The PDK used here is IHP SG13G2 with a modified .lib file: the timing, capacitance and power values were changed, while the .lef, .gds and wire RC files are unchanged. All results below are for the modified .lib, and differ from what the original PDK gives.

$ cat config.mk
export PLATFORM = ihp-sg13g2
export DESIGN_NAME = mls_err_counter
export DESIGN_NICKNAME = d
export VERILOG_FILES = /design/src/rtl/mls_err_counter.sv
export SDC_FILE = /design/constraint.sdc
export NUM_CORES = 1
export LEC_CHECK = 0
export BUFFER_PORTS_ARGS = -buffer_cell sg13g2_buf_2
export CELL_PAD_IN_SITES_DETAIL_PLACEMENT = 0
export CELL_PAD_IN_SITES_GLOBAL_PLACEMENT = 1
export CORE_AREA = 35 35 101 104
export DETAILED_ROUTE_END_ITERATION = 10
export DIE_AREA = 0 0 136 139
export GPL_ROUTABILITY_DRIVEN = 0
export LIB_FILES = /design/modified/sg13g2_stdcell_typ_1p20V_25C.lib
export PLACE_DENSITY_LB_ADDON = 0.1
export SYNTH_ARGS = -nofsm -noshare
export SYNTH_HDL_FRONTEND = slang
export SYNTH_SLANG_ARGS = --single-unit
$ cat constraint.sdc
create_clock -name clk -period 1.4 [get_ports clk]
set_input_delay 0.42 -clock clk [delete_from_list [all_inputs] [get_ports clk]]
set_output_delay 0.42 -clock clk [all_outputs]
set_load 0.02 [all_outputs]
$ cat src/rtl/mls_err_counter.sv
// Saturating error counter with synchronous clear.
// A clear coinciding with an increment leaves the count at one.
module mls_err_counter #(
    parameter int W = 16
) (
    input  logic         clk,
    input  logic         reset,
    input  logic         clr,
    input  logic         inc,
    output logic [W-1:0] count
);

    // Clear wins over counting, but the coincident error is kept
    always_ff @(posedge clk or posedge reset) begin
        if (reset) begin
            count <= '0;
        end else if (clr) begin
            count <= {{(W-1){1'b0}}, inc};
        end else if (inc && (count != {W{1'b1}})) begin
            count <= count + 1'b1;
        end
    end

endmodule

$ cat ihp-sg13g2_excerpts/config.mk
# From ihp-sg13g2/config.mk (excerpt)
# A value set with ?= is a default, which the design's own settings replace.
export DONT_USE_CELLS += \
sg13g2_lgcp_1 \
sg13g2_sighold \
sg13g2_slgcp_1 \
sg13g2_dfrbp_2
export IO_PLACER_V ?= Metal2
export IO_PLACER_H ?= Metal3
export CORE_MARGIN ?= 17.5
export PLACE_DENSITY ?= 0.65
export MIN_ROUTING_LAYER    ?= Metal2
export MAX_ROUTING_LAYER    ?= Metal5
$ cat ihp-sg13g2_excerpts/tech.lef
# From ihp-sg13g2/lef/sg13g2_tech.lef (excerpt)
LAYER Metal2
  TYPE ROUTING ;
  DIRECTION VERTICAL ;
  PITCH 0.48 ;
  WIDTH 0.20 ;
END Metal2
LAYER Metal3
  TYPE ROUTING ;
  DIRECTION HORIZONTAL ;
  PITCH 0.42 ;
  WIDTH 0.20 ;
END Metal3
LAYER Metal4
  TYPE ROUTING ;
  DIRECTION VERTICAL ;
  PITCH 0.48 ;
  WIDTH 0.20 ;
END Metal4
LAYER Metal5
  TYPE ROUTING ;
  DIRECTION HORIZONTAL ;
  PITCH 0.42 ;
  WIDTH 0.20 ;
END Metal5
# From ihp-sg13g2/lef/sg13g2_stdcell.lef (excerpt)
SITE CoreSite
  CLASS CORE ;
  SIZE 0.48 BY 3.78 ;
END CoreSite
$ cat ihp-sg13g2_excerpts/setRC.tcl
# From ihp-sg13g2/setRC.tcl (excerpt)
# Resistance in kohm and capacitance in pF, per um of wire. Final timing uses extracted values instead.
set_layer_rc -layer Metal2 -resistance 2.53519E-03 -capacitance 1.69121E-04
set_layer_rc -layer Metal3 -resistance 1.54329E-03 -capacitance 1.82832E-04
set_layer_rc -layer Metal4 -resistance 6.31424E-04 -capacitance 1.66454E-04
set_layer_rc -layer Metal5 -resistance 6.84051E-04 -capacitance 8.57431E-05
set_wire_rc -signal -resistance 2.07259E-03 -capacitance 1.73072E-04
set_wire_rc -clock -resistance 2.48603E-03 -capacitance 1.44812E-04
$ cat ihp-sg13g2_excerpts/modified/cells.lib
/* modified .lib: these are not the original PDK's values */
/* Excerpt of the modified library that the flow read. It holds, for a selection of cell families,
   the type with the most total area after synthesis of the first run. It also covers part of the
   worst setup path after layout of the first run. Delay tables are given for some arcs of that
   path, cut to the rows and columns near its slews and loads. Of an arc's conditions, only those
   that set its delay on the path are kept. The other tables are samples, cut to their first index
   points. Everything else is left out. */
/* /design/modified/sg13g2_stdcell_typ_1p20V_25C.lib (modified) */
library (sg13g2_stdcell_typ_1p20V_25C) {
  delay_model : table_lookup;
  capacitive_load_unit (1,pf);
  leakage_power_unit : "1pW";
  time_unit : "1ns";
  voltage_unit : "1V";
  nom_voltage : 1.2;
  power_lut_template (POWER_7x7ds1) {
    variable_1 : input_transition_time;
    variable_2 : total_output_net_capacitance;
  }
  lu_table_template (TIMING_DELAY_7x7ds1) {
    variable_1 : input_net_transition;
    variable_2 : total_output_net_capacitance;
  }
  power_lut_template (passive_POWER_7x1ds1) {
    variable_1 : input_transition_time;
  }
  cell (sg13g2_a21oi_1) {
    area : 9.072;
    cell_leakage_power : 216.362;
    pin (Y) {
      direction : "output";
      function : "!((A1*A2)+B1)";
      max_capacitance : 0.3;
      timing () {
        related_pin : "A1";
        timing_sense : negative_unate;
        timing_type : combinational;
        cell_rise (TIMING_DELAY_7x7ds1) {
          index_1 ("0.0186, 0.0966, 0.174");
          index_2 ("0.001, 0.0234");
          values ( \
            "0.0562922, 0.214444", \
            "0.0871774, 0.253394", \
            "0.104084, 0.286142" \
          );
        }
      }
      internal_power () {
        related_pin : "B1";
        rise_power (POWER_7x7ds1) {
          index_1 ("0.0186, 0.0966");
          index_2 ("0.001, 0.0234, 0.039");
          values ( \
            "0.00209454, 0.00251245, 0.00247389", \
            "0.00203902, 0.00228001, 0.00232487" \
          );
        }
      }
    }
    pin (A1) {
      direction : "input";
      capacitance : 0.00283308;
      rise_capacitance : 0.00280676;
      fall_capacitance : 0.0028594;
    }
    pin (A2) {
      direction : "input";
      capacitance : 0.00286652;
      rise_capacitance : 0.00291007;
      fall_capacitance : 0.00282297;
    }
    pin (B1) {
      direction : "input";
      capacitance : 0.00270559;
      rise_capacitance : 0.00277187;
      fall_capacitance : 0.00263932;
    }
  }
  cell (sg13g2_and3_1) {
    area : 12.7008;
    cell_leakage_power : 187.727;
    pin (X) {
      direction : "output";
      function : "(A*B*C)";
      max_capacitance : 0.3;
      timing () {
        related_pin : "A";
        timing_sense : positive_unate;
        timing_type : combinational;
        cell_rise (TIMING_DELAY_7x7ds1) {
          index_1 ("0.0186, 0.0966, 0.174");
          index_2 ("0.001, 0.0234");
          values ( \
            "0.0899004, 0.165508", \
            "0.1217, 0.197818", \
            "0.144849, 0.222502" \
          );
        }
      }
    }
    pin (A) {
      direction : "input";
      capacitance : 0.00200322;
      rise_capacitance : 0.00199759;
      fall_capacitance : 0.00200884;
    }
    pin (B) {
      direction : "input";
      capacitance : 0.00198638;
      rise_capacitance : 0.00201966;
      fall_capacitance : 0.00195311;
    }
    pin (C) {
      direction : "input";
      capacitance : 0.00199276;
      rise_capacitance : 0.00203552;
      fall_capacitance : 0.00195;
    }
  }
  cell (sg13g2_buf_1) {
    area : 7.2576;
    cell_leakage_power : 193.055;
    pin (X) {
      direction : "output";
      function : "A";
      max_capacitance : 0.3;
    }
    pin (A) {
      direction : "input";
      capacitance : 0.00258026;
      rise_capacitance : 0.00261371;
      fall_capacitance : 0.00254682;
    }
  }
  cell (sg13g2_buf_2) {
    area : 9.072;
    pin (X) {
      direction : "output";
      function : "A";
      max_capacitance : 0.6;
      timing () {
        related_pin : "A";
        timing_sense : positive_unate;
        timing_type : combinational;
        cell_rise (TIMING_DELAY_7x7ds1) {
          index_1 ("0.0186, 0.0966");
          index_2 ("0.001, 0.0468");
          values ( \
            "0.045976, 0.103486", \
            "0.0766769, 0.135073" \
          );
        }
      }
    }
    pin (A) {
      direction : "input";
      capacitance : 0.00298596;
      rise_capacitance : 0.00303582;
      fall_capacitance : 0.00293609;
    }
  }
  cell (sg13g2_dfrbpq_1) {
    area : 48.9888;
    cell_leakage_power : 924.034;
    pin (Q) {
      direction : "output";
      function : "IQ";
      max_capacitance : 0.3;
      timing () {
        related_pin : "CLK";
        timing_sense : non_unate;
        timing_type : rising_edge;
        cell_rise (TIMING_DELAY_7x7ds1) {
          index_1 ("0.0186, 0.0966, 0.174");
          index_2 ("0.001, 0.0234, 0.039");
          values ( \
            "0.14537, 0.206047, 0.246331", \
            "0.180311, 0.241523, 0.281915", \
            "0.204183, 0.265283, 0.305664" \
          );
        }
      }
    }
    pin (CLK) {
      direction : "input";
      capacitance : 0.00268659;
      rise_capacitance : 0.00288027;
      fall_capacitance : 0.00246063;
      internal_power () {
        rise_power (passive_POWER_7x1ds1) {
          index_1 ("0.0186, 0.0966, 0.174");
          values ( \
            "0.0145818, 0.0140719, 0.0141067" \
          );
        }
      }
    }
    pin (D) {
      direction : "input";
      capacitance : 0.00137703;
      rise_capacitance : 0.00136724;
      fall_capacitance : 0.00138683;
    }
    pin (RESET_B) {
      direction : "input";
      capacitance : 0.00493406;
      rise_capacitance : 0.00494369;
      fall_capacitance : 0.00492603;
    }
    ff (IQ,IQN) {
      clear : "RESET_B'";
      clocked_on : "CLK";
      next_state : "D";
    }
  }
  cell (sg13g2_inv_1) {
    area : 5.4432;
    cell_leakage_power : 94.5048;
    pin (Y) {
      direction : "output";
      function : "!(A)";
      max_capacitance : 0.3;
      timing () {
        related_pin : "A";
        timing_sense : negative_unate;
        timing_type : combinational;
        cell_rise (TIMING_DELAY_7x7ds1) {
          index_1 ("0.0186, 0.0966, 0.174");
          index_2 ("0.001, 0.0234, 0.039");
          values ( \
            "0.0197421, 0.081501, 0.123012", \
            "0.0382401, 0.122284, 0.165448", \
            "0.0474809, 0.154589, 0.202788" \
          );
        }
      }
    }
    pin (A) {
      direction : "input";
      capacitance : 0.0030395;
      rise_capacitance : 0.00309435;
      fall_capacitance : 0.00298465;
    }
  }
  cell (sg13g2_mux2_1) {
    area : 18.144;
    cell_leakage_power : 310.387;
    pin (X) {
      direction : "output";
      function : "(!S*A0)+(S*A1)";
      max_capacitance : 0.3;
      timing () {
        related_pin : "S";
        timing_sense : negative_unate;
        timing_type : combinational;
        when : "(A0 * !A1)";
        cell_fall (TIMING_DELAY_7x7ds1) {
          index_1 ("0.0966, 0.174, 0.3294");
          index_2 ("0.001, 0.0234, 0.039");
          values ( \
            "0.168552, 0.233237, 0.268761", \
            "0.189401, 0.25397, 0.28964", \
            "0.219306, 0.283968, 0.31954" \
          );
        }
      }
    }
    pin (A0) {
      direction : "input";
      capacitance : 0.00216883;
      rise_capacitance : 0.00220195;
      fall_capacitance : 0.0021357;
    }
    pin (A1) {
      direction : "input";
      capacitance : 0.00225;
      rise_capacitance : 0.00228298;
      fall_capacitance : 0.00221701;
    }
    pin (S) {
      direction : "input";
      capacitance : 0.00393924;
      rise_capacitance : 0.00397534;
      fall_capacitance : 0.00390314;
    }
  }
  cell (sg13g2_nand4_1) {
    area : 10.8864;
    cell_leakage_power : 93.4032;
    pin (Y) {
      direction : "output";
      function : "!(A*B*C*D)";
      max_capacitance : 0.3;
      timing () {
        related_pin : "D";
        timing_sense : negative_unate;
        timing_type : combinational;
        cell_fall (TIMING_DELAY_7x7ds1) {
          index_1 ("0.0186, 0.0966");
          index_2 ("0.001, 0.0234");
          values ( \
            "0.0937406, 0.294806", \
            "0.122937, 0.327683" \
          );
        }
      }
    }
    pin (A) {
      direction : "input";
      capacitance : 0.00255522;
      rise_capacitance : 0.0025832;
      fall_capacitance : 0.00252723;
    }
    pin (B) {
      direction : "input";
      capacitance : 0.0026792;
      rise_capacitance : 0.00276521;
      fall_capacitance : 0.00259318;
    }
    pin (C) {
      direction : "input";
      capacitance : 0.00269587;
      rise_capacitance : 0.00279319;
      fall_capacitance : 0.00259855;
    }
    pin (D) {
      direction : "input";
      capacitance : 0.00266941;
      rise_capacitance : 0.00277793;
      fall_capacitance : 0.0025609;
    }
  }
  cell (sg13g2_nor3_1) {
    area : 9.072;
    cell_leakage_power : 146.43;
    pin (Y) {
      direction : "output";
      function : "!(A+B+C)";
      max_capacitance : 0.3;
      timing () {
        related_pin : "C";
        timing_sense : negative_unate;
        timing_type : combinational;
        cell_rise (TIMING_DELAY_7x7ds1) {
          index_1 ("0.0186, 0.0966");
          index_2 ("0.001, 0.0234");
          values ( \
            "0.0687125, 0.319879", \
            "0.09991, 0.35665" \
          );
        }
      }
      internal_power () {
        related_pin : "C";
        rise_power (POWER_7x7ds1) {
          index_1 ("0.0186, 0.0966");
          index_2 ("0.001, 0.0234, 0.039");
          values ( \
            "0.0049074, 0.00544722, 0.00543659", \
            "0.00468439, 0.0050928, 0.00511772" \
          );
        }
      }
    }
    pin (A) {
      direction : "input";
      capacitance : 0.00316153;
      rise_capacitance : 0.00311864;
      fall_capacitance : 0.00320441;
    }
    pin (B) {
      direction : "input";
      capacitance : 0.00317337;
      rise_capacitance : 0.00316328;
      fall_capacitance : 0.00318347;
    }
    pin (C) {
      direction : "input";
      capacitance : 0.0030437;
      rise_capacitance : 0.00312499;
      fall_capacitance : 0.00296241;
    }
  }
  cell (sg13g2_o21ai_1) {
    area : 9.072;
    cell_leakage_power : 221.62;
    pin (Y) {
      direction : "output";
      function : "!((A1+A2)*B1)";
      max_capacitance : 0.3;
      timing () {
        related_pin : "A1";
        timing_sense : negative_unate;
        timing_type : combinational;
        cell_rise (TIMING_DELAY_7x7ds1) {
          index_1 ("0.0186, 0.0966, 0.174");
          index_2 ("0.001, 0.0234");
          values ( \
            "0.0701836, 0.234808", \
            "0.100116, 0.268834", \
            "0.119578, 0.297953" \
          );
        }
      }
    }
    pin (A1) {
      direction : "input";
      capacitance : 0.00320297;
      rise_capacitance : 0.00329097;
      fall_capacitance : 0.00311497;
    }
    pin (A2) {
      direction : "input";
      capacitance : 0.00317357;
      rise_capacitance : 0.00335116;
      fall_capacitance : 0.00299598;
    }
    pin (B1) {
      direction : "input";
      capacitance : 0.00304915;
      rise_capacitance : 0.00313464;
      fall_capacitance : 0.00296366;
    }
  }
  cell (sg13g2_or2_2) {
    area : 10.8864;
    pin (X) {
      direction : "output";
      function : "(A+B)";
      max_capacitance : 0.6;
      timing () {
        related_pin : "B";
        timing_sense : positive_unate;
        timing_type : combinational;
        cell_fall (TIMING_DELAY_7x7ds1) {
          index_1 ("0.0186, 0.0966, 0.174");
          index_2 ("0.001, 0.0468");
          values ( \
            "0.145068, 0.244834", \
            "0.18867, 0.288747", \
            "0.224174, 0.326048" \
          );
        }
      }
    }
    pin (A) {
      direction : "input";
      capacitance : 0.00196487;
      rise_capacitance : 0.0019555;
      fall_capacitance : 0.00197426;
    }
    pin (B) {
      direction : "input";
      capacitance : 0.0018269;
      rise_capacitance : 0.00186882;
      fall_capacitance : 0.00178498;
    }
  }
  cell (sg13g2_or4_1) {
    area : 14.5152;
    cell_leakage_power : 172.512;
    pin (X) {
      direction : "output";
      function : "(A+B+C+D)";
      max_capacitance : 0.3;
    }
    pin (A) {
      direction : "input";
      capacitance : 0.00207028;
      rise_capacitance : 0.00208082;
      fall_capacitance : 0.00205974;
    }
    pin (B) {
      direction : "input";
      capacitance : 0.00199772;
      rise_capacitance : 0.0020258;
      fall_capacitance : 0.00196965;
    }
    pin (C) {
      direction : "input";
      capacitance : 0.00197151;
      rise_capacitance : 0.0020123;
      fall_capacitance : 0.00193074;
    }
    pin (D) {
      direction : "input";
      capacitance : 0.00190583;
      rise_capacitance : 0.00198926;
      fall_capacitance : 0.00182241;
    }
  }
}
# results with the modified .lib
# --- Word-level counts from Yosys, hierarchy flattened ---
# Cells that the tools add are included.
op_classes:
  n_addsub: 1
  n_eq_ne: 1
  n_mux: 2
  reduce_logical: 2
op_table:
  columns: ["operator", "count"]
  rows:
  - ["2-to-1 mux 16 bit", 2]
  - ["adder 16 x 1 -> 16 bit (second input constant)", 1]
  - ["!= test 16 bit (second input constant)", 1]
  - ["nonzero test 2 bit", 1]
  - ["logical AND 1 bit", 1]
word_totals:
  regBits: 16
  in_bits: 4
  output_inout_bits: 16
  word_cells: 7

# --- Logic depth before layout (Yosys ltp) ---
# Gate-level depths: netlist of the first run.
depth:
  word_depth: 4
  depth_mapped: 5
  ltp_nobuf: 4

# --- Worst setup path after synthesis of the first run ---
# No wires, ideal clock.
synth_timing:
  path_type: "input to register"
  start: "in inc"
  end: "reg count[8]"
  setup_ns: 0.113
  arrival_ns: 1.225
  required_ns: 1.287
  setup_slack_ns: 0.062
  cell_stages: 5
  path_buffers: 1
  path_cell_list: "nand4_1 > or2_2 > buf_1 > nor3_1 > mux2_1"
synth_via:
  elab_chain_cells: 2
synth_rtl:
  columns: ["item", "line_no", "source"]
  rows:
  - ["from (decl)", "9", "input logic inc,"]
  - ["logical AND 1 bit", "19", "end else if (inc && (count != {W{1'b1}})) begin"]
  - ["nonzero test 2 bit (no source line)", null, null]
  - ["to (signal assigned)", "18", "count <= {{(W-1){1'b0}}, inc};"]
  - ["to (signal assigned)", "20", "count <= count + 1'b1;"]
  - ["to (decl)", "10", "output logic [W-1:0] count"]
# No other way between the ends.
# A chain may end at the register's enable or synchronous reset.

# --- Worst setup path in the final report of the first run ---
# Ends and elaborated chain as after synthesis.

# --- Use of the excerpt's cells after synthesis of the first run ---
synth_cells_by_type:
  columns: ["cell", "count", "total_area_um2"]
  rows:
  - ["dfrbpq_1", 16, 783.8]
  - ["a21oi_1", 14, 127.0]
  - ["nor3_1", 10, 90.7]
  - ["nand4_1", 6, 65.3]
  - ["o21ai_1", 6, 54.4]
  - ["inv_1", 9, 49.0]
  - ["and3_1", 3, 38.1]
  - ["mux2_1", 2, 36.3]
  - ["buf_1", 4, 29.0]
  - ["or4_1", 2, 29.0]
  - ["or2_2", 1, 10.9]
  - ["other types (10)", 25, 246.8]
  - ["total", 98, 1560.4]

# --- Slew, load and delay along the final worst setup path of the first run ---
# Extracted parasitics: loads include the wires, and delays are computed at the effective capacitance, not at the whole load.
layout_path_start:
  path_type: "input to register"
  input_arrival_ns: 0.4200
layout_path_arcs:
  columns: ["cell", "pins", "edges", "input_wire_delay_ns", "in_slew_ns", "fanout", "load_cap_pF", "arc_delay_ns", "out_arrival_ns"]
  rows:
  - ["buf_2", "A to X", "rise to rise", 0.0002, 0.0003, 2, 0.0079, 0.0474, 0.4675]
  - ["nand4_1", "D to Y", "rise to fall", 0.0001, 0.0218, 1, 0.0044, 0.1253, 0.5929]
  - ["buf_1", "A to X", "fall to fall", 0.0000, 0.1058, 4, 0.0162, 0.1034, 0.6964]
  - ["or2_2", "B to X", "fall to fall", 0.0001, 0.0489, 7, 0.0266, 0.2176, 0.9140]
  - ["nor3_1", "C to Y", "fall to rise", 0.0004, 0.0858, 1, 0.0054, 0.1462, 1.0607]
  - ["mux2_1", "S to X", "rise to fall", 0.0000, 0.1401, 1, 0.0017, 0.1823, 1.2430]
layout_path_end:
  arrival_ns: 1.2430
  required_ns: 1.4434
  setup_slack_ns: 0.2003

# results with the modified .lib
==> out/metrics.cfg, run 1 <==
[grt]
grt_pass1_vias = 795
grt_overflow = 0
antenna_found_initial = 0
grt_max_degree = 9
grt_pass1_wl_um = 4980
grt_usage_pct = 2.48

[setup_path]
cp_top_family = simple AND/OR/NAND/NOR gates
timing.rr.start = count[7]$_DFFE_PP0P_
cp_data_required_time_ps = 1440
path_class = in2reg
path_cells = buf_2 -> nand4_1 -> buf_1 -> or2_2 -> nor3_1 -> mux2_1
slowest_stage = or2_2
critPathMaxFanout = 7
critPathArrivalTime_ps = 1240
reg2reg_depth = 5
rr_endpoint = count[14]$_DFFE_PP0P_
max_stage_delay_ps = 220
end_kind = flop
path_buf_inv = 2
worstSetupStartpointType = input port
r2r_slack_ps = 210

[synthesis]
synth.area.top_cells = dfrbpq_1 50%, a21oi_1 8.1%, nor3_1 5.8%
synth_top_area_share_pct = 50.2
syn_avg_cell_area_um2 = 15.9
yosys.cell_types.count = 21
syn-num-nets = 102
yosysSeqAreaShare_pct = 50.2
synth_top_flop_cell = dfrbpq_1
synth_common_cells = 16 x dfrbpq_1, 14 x a21oi_1, 10 x nor3_1
yosysMostFrequentCell = dfrbpq_1
syn_inst = 98
ys_ff_latch = 16
yosys_warnings = 1
synthesis.area_mm2 = 0.00156
yosysTopAreaCell = dfrbpq_1

[timing]
finalWorstSetupSlack_ps = 200
grt_setup_unrepaired = false
slew_headroom_pct = 91.2
finClkSkew_ps = 5.43
hold_ws_ps = 313
tightest_slew_ps = 222
setup_viol = 0
finalCriticalPeriod_ps = 1200
fin_tns_setup_ps = 0
hold_violations = 0
fin_crit_sh_pct = 85.7
drv_slew = 0
fmax_mhz = 834
drv_fanout = 0

[floorplanning]
ioPinCount = 20
tapCellCount = 0
start_util_pct = 36.9
die_h_um = 139
num_rows = 17
die_area_mm2 = 0.0189
die_w_um = 136
core_area_mm2 = 0.00423

[route]
metal2_length_um = 1600
vias = 807
routed_wl_um = 3260
top_layer = Metal4
drtAntennaViolNets = 0
dr_wl_metal3_um = 1620
drtPass1Iterations = 4
vias_per_cell = 6.21
wl_metal4_um = 39
route.detailed.drc = 0
wl_per_cell_um = 25.1
drt_iter0_drc = 24

[clocking]
holdBufCountCts = 0
cts.clk_slew.worst_paths_ps = 40
cts_root_buf = buf_2
cts_buffers = 5
cts.sinks = 16
ctsResizeCount = 0
cts_tree = built
htree_levels = 2
post-cts-setup-buffer-count = 0
cts_buffer_depth = 2
worstSkewPairLatency_ps = 150

[hold_path]
worstHoldEndpoint = count[2]$_DFFE_PP0P_
whs_path_depth = 1
min-delay-start = count[2]$_DFFE_PP0P_
hp-class = reg2reg

[job]
cap_violations = 0

[finish]
reg.largest.list = count: 16 flops
syn_to_final_growth_pct = 17.7
largest_register = count
final_cell_count_no_fill = 130
finalInstanceArea_mm2 = 0.00184
drive_gt1_share_pct = 20.0
fin_nets = 136
largest_reg_flops = 16
antennaDiodeCount = 0
post-route-util_pct = 43.5

[placement]
post-place-ws_ps = 42.3
io_buffers = 19
postPlaceCellArea_mm2 = 0.00179
dp_cells = 125
dpl.hpwl_um = 2620

[power]
p_leak_nw = 264
p_per_area_mw_per_mm2 = 575
power_mw = 1.06
ir_drop_mv = 2.99

[status]
status = complete, no violations

where the power goes:
| part | switching [mW] | internal (mW) |
|---|---|---|
| clock | 0.0982 | 0.0912 |
| sequential | 0.00529 | 0.823 |
| combinational | 0.0224 | 0.0153 |
| total | 0.126 | 0.930 |
cell families (layout without fill, tap and decap cells):
| kind of cell | after synthesis | after routing | synth area share (%) |
|---|---|---|---|
| AO/OA/AOI/OAI | 21 | 21 | 12.6 |
| buffers and inverters | 13 | 45 | 5.00 |
| flip-flops | 16 | 16 | 50.2 |
| multiplexers | 2 | 2 | 2.33 |
| AND/OR/NAND/NOR | 46 | 46 | 29.9 |
area by class of cell:
class | instances | area (um^2)
Fill cell | 267 | 2390
Clock buffer | 5 | 45.4
Timing Repair Buffer | 31 | 259
Multi-Input combinational cell | 69 | 699
Sequential cell | 16 | 784
Inverter | 9 | 49.0
per-layer routing:
layer   track usage [%]  vias up
Metal1                -      432
Metal2             5.46      365
Metal3             4.51       10
Metal4                0        0
Metal5                0        -
layout by cell type (no fill, tap or decap):
cell type / netlist / final
nand3b_1: 1 / 1
nor4_2: 1 / 1
inv_1: 9 / 9
or4_1: 2 / 2
nand2_1: 3 / 3
a221oi_1: 1 / 1
or2_2: 1 / 1
buf_2: 0 / 24
mux2_1: 2 / 2
or3_1: 1 / 1
dfrbpq_1: 16 / 16
o21ai_1: 6 / 6
nor2b_1: 5 / 5
a21oi_1: 14 / 14
buf_1: 4 / 12
nor2_1: 6 / 6
nor3_1: 10 / 10
and2_1: 1 / 1
nand4_1: 6 / 6
and3_1: 3 / 3
nand3_1: 4 / 4
and4_1: 2 / 2
worst reg2reg max path: stages (launching register included):
cell and delay, ps:
dfrbpq_1 230, nand4_1 140, buf_1 110, nor4_2 250
nand3_1 140, a221oi_1 180
worst max-delay path by stage:
stage / from / to / slack, ps / cells after the start
finish: inc / count[8]$_DFFE_PP0P_ / 200 / 6
global route: count[3]$_DFFE_PP0P_ / count[14]$_DFFE_PP0P_ / 70 / 5
CTS: inc / count[14]$_DFFE_PP0P_ / 200 / 6
detailed placement: inc / count[14]$_DFFE_PP0P_ / 40 / 6
global placement: inc / count[8]$_DFFE_PP0P_ / 60 / 6
floorplan: inc / count[8]$_DFFE_PP0P_ / 60 / 5
Note: power is estimated with default switching activity, not from simulation.
==> inputs of run 2 (changes only) <==
--- a/config.mk
+++ b/config.mk
@@ -9,11 +9,14 @@
 export CELL_PAD_IN_SITES_DETAIL_PLACEMENT = 0
 export CELL_PAD_IN_SITES_GLOBAL_PLACEMENT = 1
 export CORE_AREA = 35 35 101 104
+export CTS_BUF_LIST = sg13g2_buf_8 sg13g2_buf_16
 export DETAILED_ROUTE_END_ITERATION = 10
 export DIE_AREA = 0 0 136 139
 export GPL_ROUTABILITY_DRIVEN = 0
 export LIB_FILES = /design/modified/sg13g2_stdcell_typ_1p20V_25C.lib
+export MAX_ROUTING_LAYER = Metal4
 export PLACE_DENSITY_LB_ADDON = 0.1
+export SLEW_MARGIN = 30
 export SYNTH_ARGS = -nofsm -noshare
 export SYNTH_HDL_FRONTEND = slang
 export SYNTH_SLANG_ARGS = --single-unit
# results with the modified .lib
==> run 2 against run 1 <==
Clock skew fell by 4.3 ps. Core utilization up 1.7 points. Non-clock buffer count did not move. Combinational power about the same. Wire length is 0.86% lower. Register-to-register slack barely moved. Setup slack got worse by 38 ps. Critical path depth stayed put. Largest cell class unchanged.
==> out/metrics.cfg, run 2 (synthesized netlist as in run 1, its figures left out) <==
[status]
status = complete, no violations

[finish]
largest_reg_flops = 16
syn_to_final_growth_pct = 22.3
final_cell_mix = 19 x buf_2, 16 x dfrbpq_1, 14 x a21oi_1
reg.largest.list = count: 16 flops
antennaDiodeCount = 0
finalInstanceArea_mm2 = 0.00191
drive_gt1_share_pct = 20.0
largest_register = count
fin_nets = 136
layout_commonest_cell = buf_2
fillers = 267

[setup_path]
reg2reg_depth = 5
path_class = in2reg
max_stage_delay_ps = 220
timing.rr.start = count[7]$_DFFE_PP0P_
critPathArrivalTime_ps = 1240
worstSetupStartpointType = input port
cp_data_required_time_ps = 1400
rr_endpoint = count[14]$_DFFE_PP0P_
end_kind = flop
r2r_slack_ps = 220
critPathMaxFanout = 7
slowest_stage = or2_2
path_cells = buf_2 -> nand4_1 -> buf_1 -> or2_2 -> nor3_1 -> mux2_1

[clocking]
worstSkewPairLatency_ps = 110
cts.clk_slew.worst_paths_ps = 20
post-cts-setup-buffer-count = 0
cts_root_buf = buf_8
htree_levels = 2
cts_buffer_depth = 2
cts_tree = built
ctsResizeCount = 0
cts_buffers = 5
cts.sinks = 16
holdBufCountCts = 0

[route]
vias_per_cell = 6.15
dr_wl_metal3_um = 1590
wl_metal4_um = 45
route.detailed.drc = 0
drtPass1Iterations = 4
top_layer = Metal4
routed_wl_um = 3230
wl_per_cell_um = 24.8
drt_iter0_drc = 27
vias = 799
metal2_length_um = 1600
drtAntennaViolNets = 0

[power]
power_frac_seq_pct = 62.4
p_per_area_mw_per_mm2 = 700
switchingPower_uw = 154
p_leak_nw = 258
swShare_pct = 11.5
power.clock.fraction_pct = 34.8
intPower_mw = 1.18
combPwrFrac_pct = 2.8
ir_drop_mv = 3.88

[grt]
grt_pass1_vias = 785
antenna_found_initial = 0
grt_max_degree = 9
grt_pass1_wl_um = 5010
grt_usage_pct = 3.38
grt_overflow = 0

[timing]
grt_setup_unrepaired = false
drv_slew = 0
fin_tns_setup_ps = 0
tightest_slew_ps = 227
finalWorstSetupSlack_ps = 162
fin_crit_sh_pct = 88.4
drv_fanout = 0
fmax_mhz = 808
slew_headroom_pct = 90.9
finalCriticalPeriod_ps = 1240
finClkSkew_ps = 1.17
hold_ws_ps = 308
setup_viol = 0
hold_violations = 0

[floorplanning]
tapCellCount = 0
die_w_um = 136
num_rows = 17
core_area_mm2 = 0.00423
ioPinCount = 20
start_util_pct = 36.9
die_area_mm2 = 0.0189
die_h_um = 139

[placement]
postPlaceCellArea_mm2 = 0.00179
io_buffers = 19
dpl.hpwl_um = 2620
post-place-ws_ps = 42.3

[hold_path]
whs_path_depth = 1
worstHoldEndpoint = count[2]$_DFFE_PP0P_
hp-class = reg2reg
min-delay-start = count[2]$_DFFE_PP0P_

[job]
cap_violations = 0

[run 2: cell types whose count changed in the layout (fill, tap and decap cells not counted)]
cell   before  now
buf_8       0    5
buf_2      24   19
[run 2: cell type report]
type                            instances  area [um^2]  share of cell area, %
Clock buffer                            5          118                   6.18
Inverter                                9         49.0                   2.57
Multi-Input combinational cell         69          699                   36.6
Sequential cell                        16          784                   41.1
Timing Repair Buffer                   31          259                   13.6
[run 2: worst max path at each step]
| stage | slack, ps | cells past startpoint | from | end |
|---|---|---|---|---|
| 2_1_floorplan | 60 | 5 | inc | count[8]$_DFFE_PP0P_ |
| 3_3_place_gp | 60 | 6 | inc | count[8]$_DFFE_PP0P_ |
| 3_5_place_dp | 40 | 6 | inc | count[14]$_DFFE_PP0P_ |
| 4_1_cts | 160 | 6 | inc | count[8]$_DFFE_PP0P_ |
| 5_1_grt | 60 | 6 | inc | count[14]$_DFFE_PP0P_ |
| 6_report | 160 | 6 | inc | count[8]$_DFFE_PP0P_ |
[run 2: power groups by stage]
| stage | logic [mW] | clock network, mW | registers [mW] |
|---|---|---|---|
| CTS | 0.0394 | 0.470 | 0.833 |
| detailed placement | 0.0392 | 0 | 0.838 |
| global placement | 0.0392 | 0 | 0.838 |
| finish | 0.0378 | 0.465 | 0.833 |
| global route | 0.0422 | 0.490 | 0.834 |
| floorplan | 0.0154 | 0 | 0.841 |
[run 2: stage by stage]
step	instances	power [mW]	util (%)
after global routing	130	1.37	45.2
after CTS	130	1.34	45.2
after floorplan	98	0.856	-
final	130	1.34	45.2
after detailed placement	125	0.877	42.4
after global placement	125	0.878	42.4
[run 2: worst max-delay path: cells and delay by family]
| family | cells | cell delay, ps |
|---|---|---|
| AND/OR/NAND/NOR | 3 | 500 |
| multiplexers | 1 | 180 |
| buffers and inverters | 2 | 150 |
[run 2: routing by layer]
metal	up-vias	GRT usage, %
Metal4	0	0
Metal2	354	5.46
Metal5	-	-
Metal3	12	4.45
Metal1	433	-
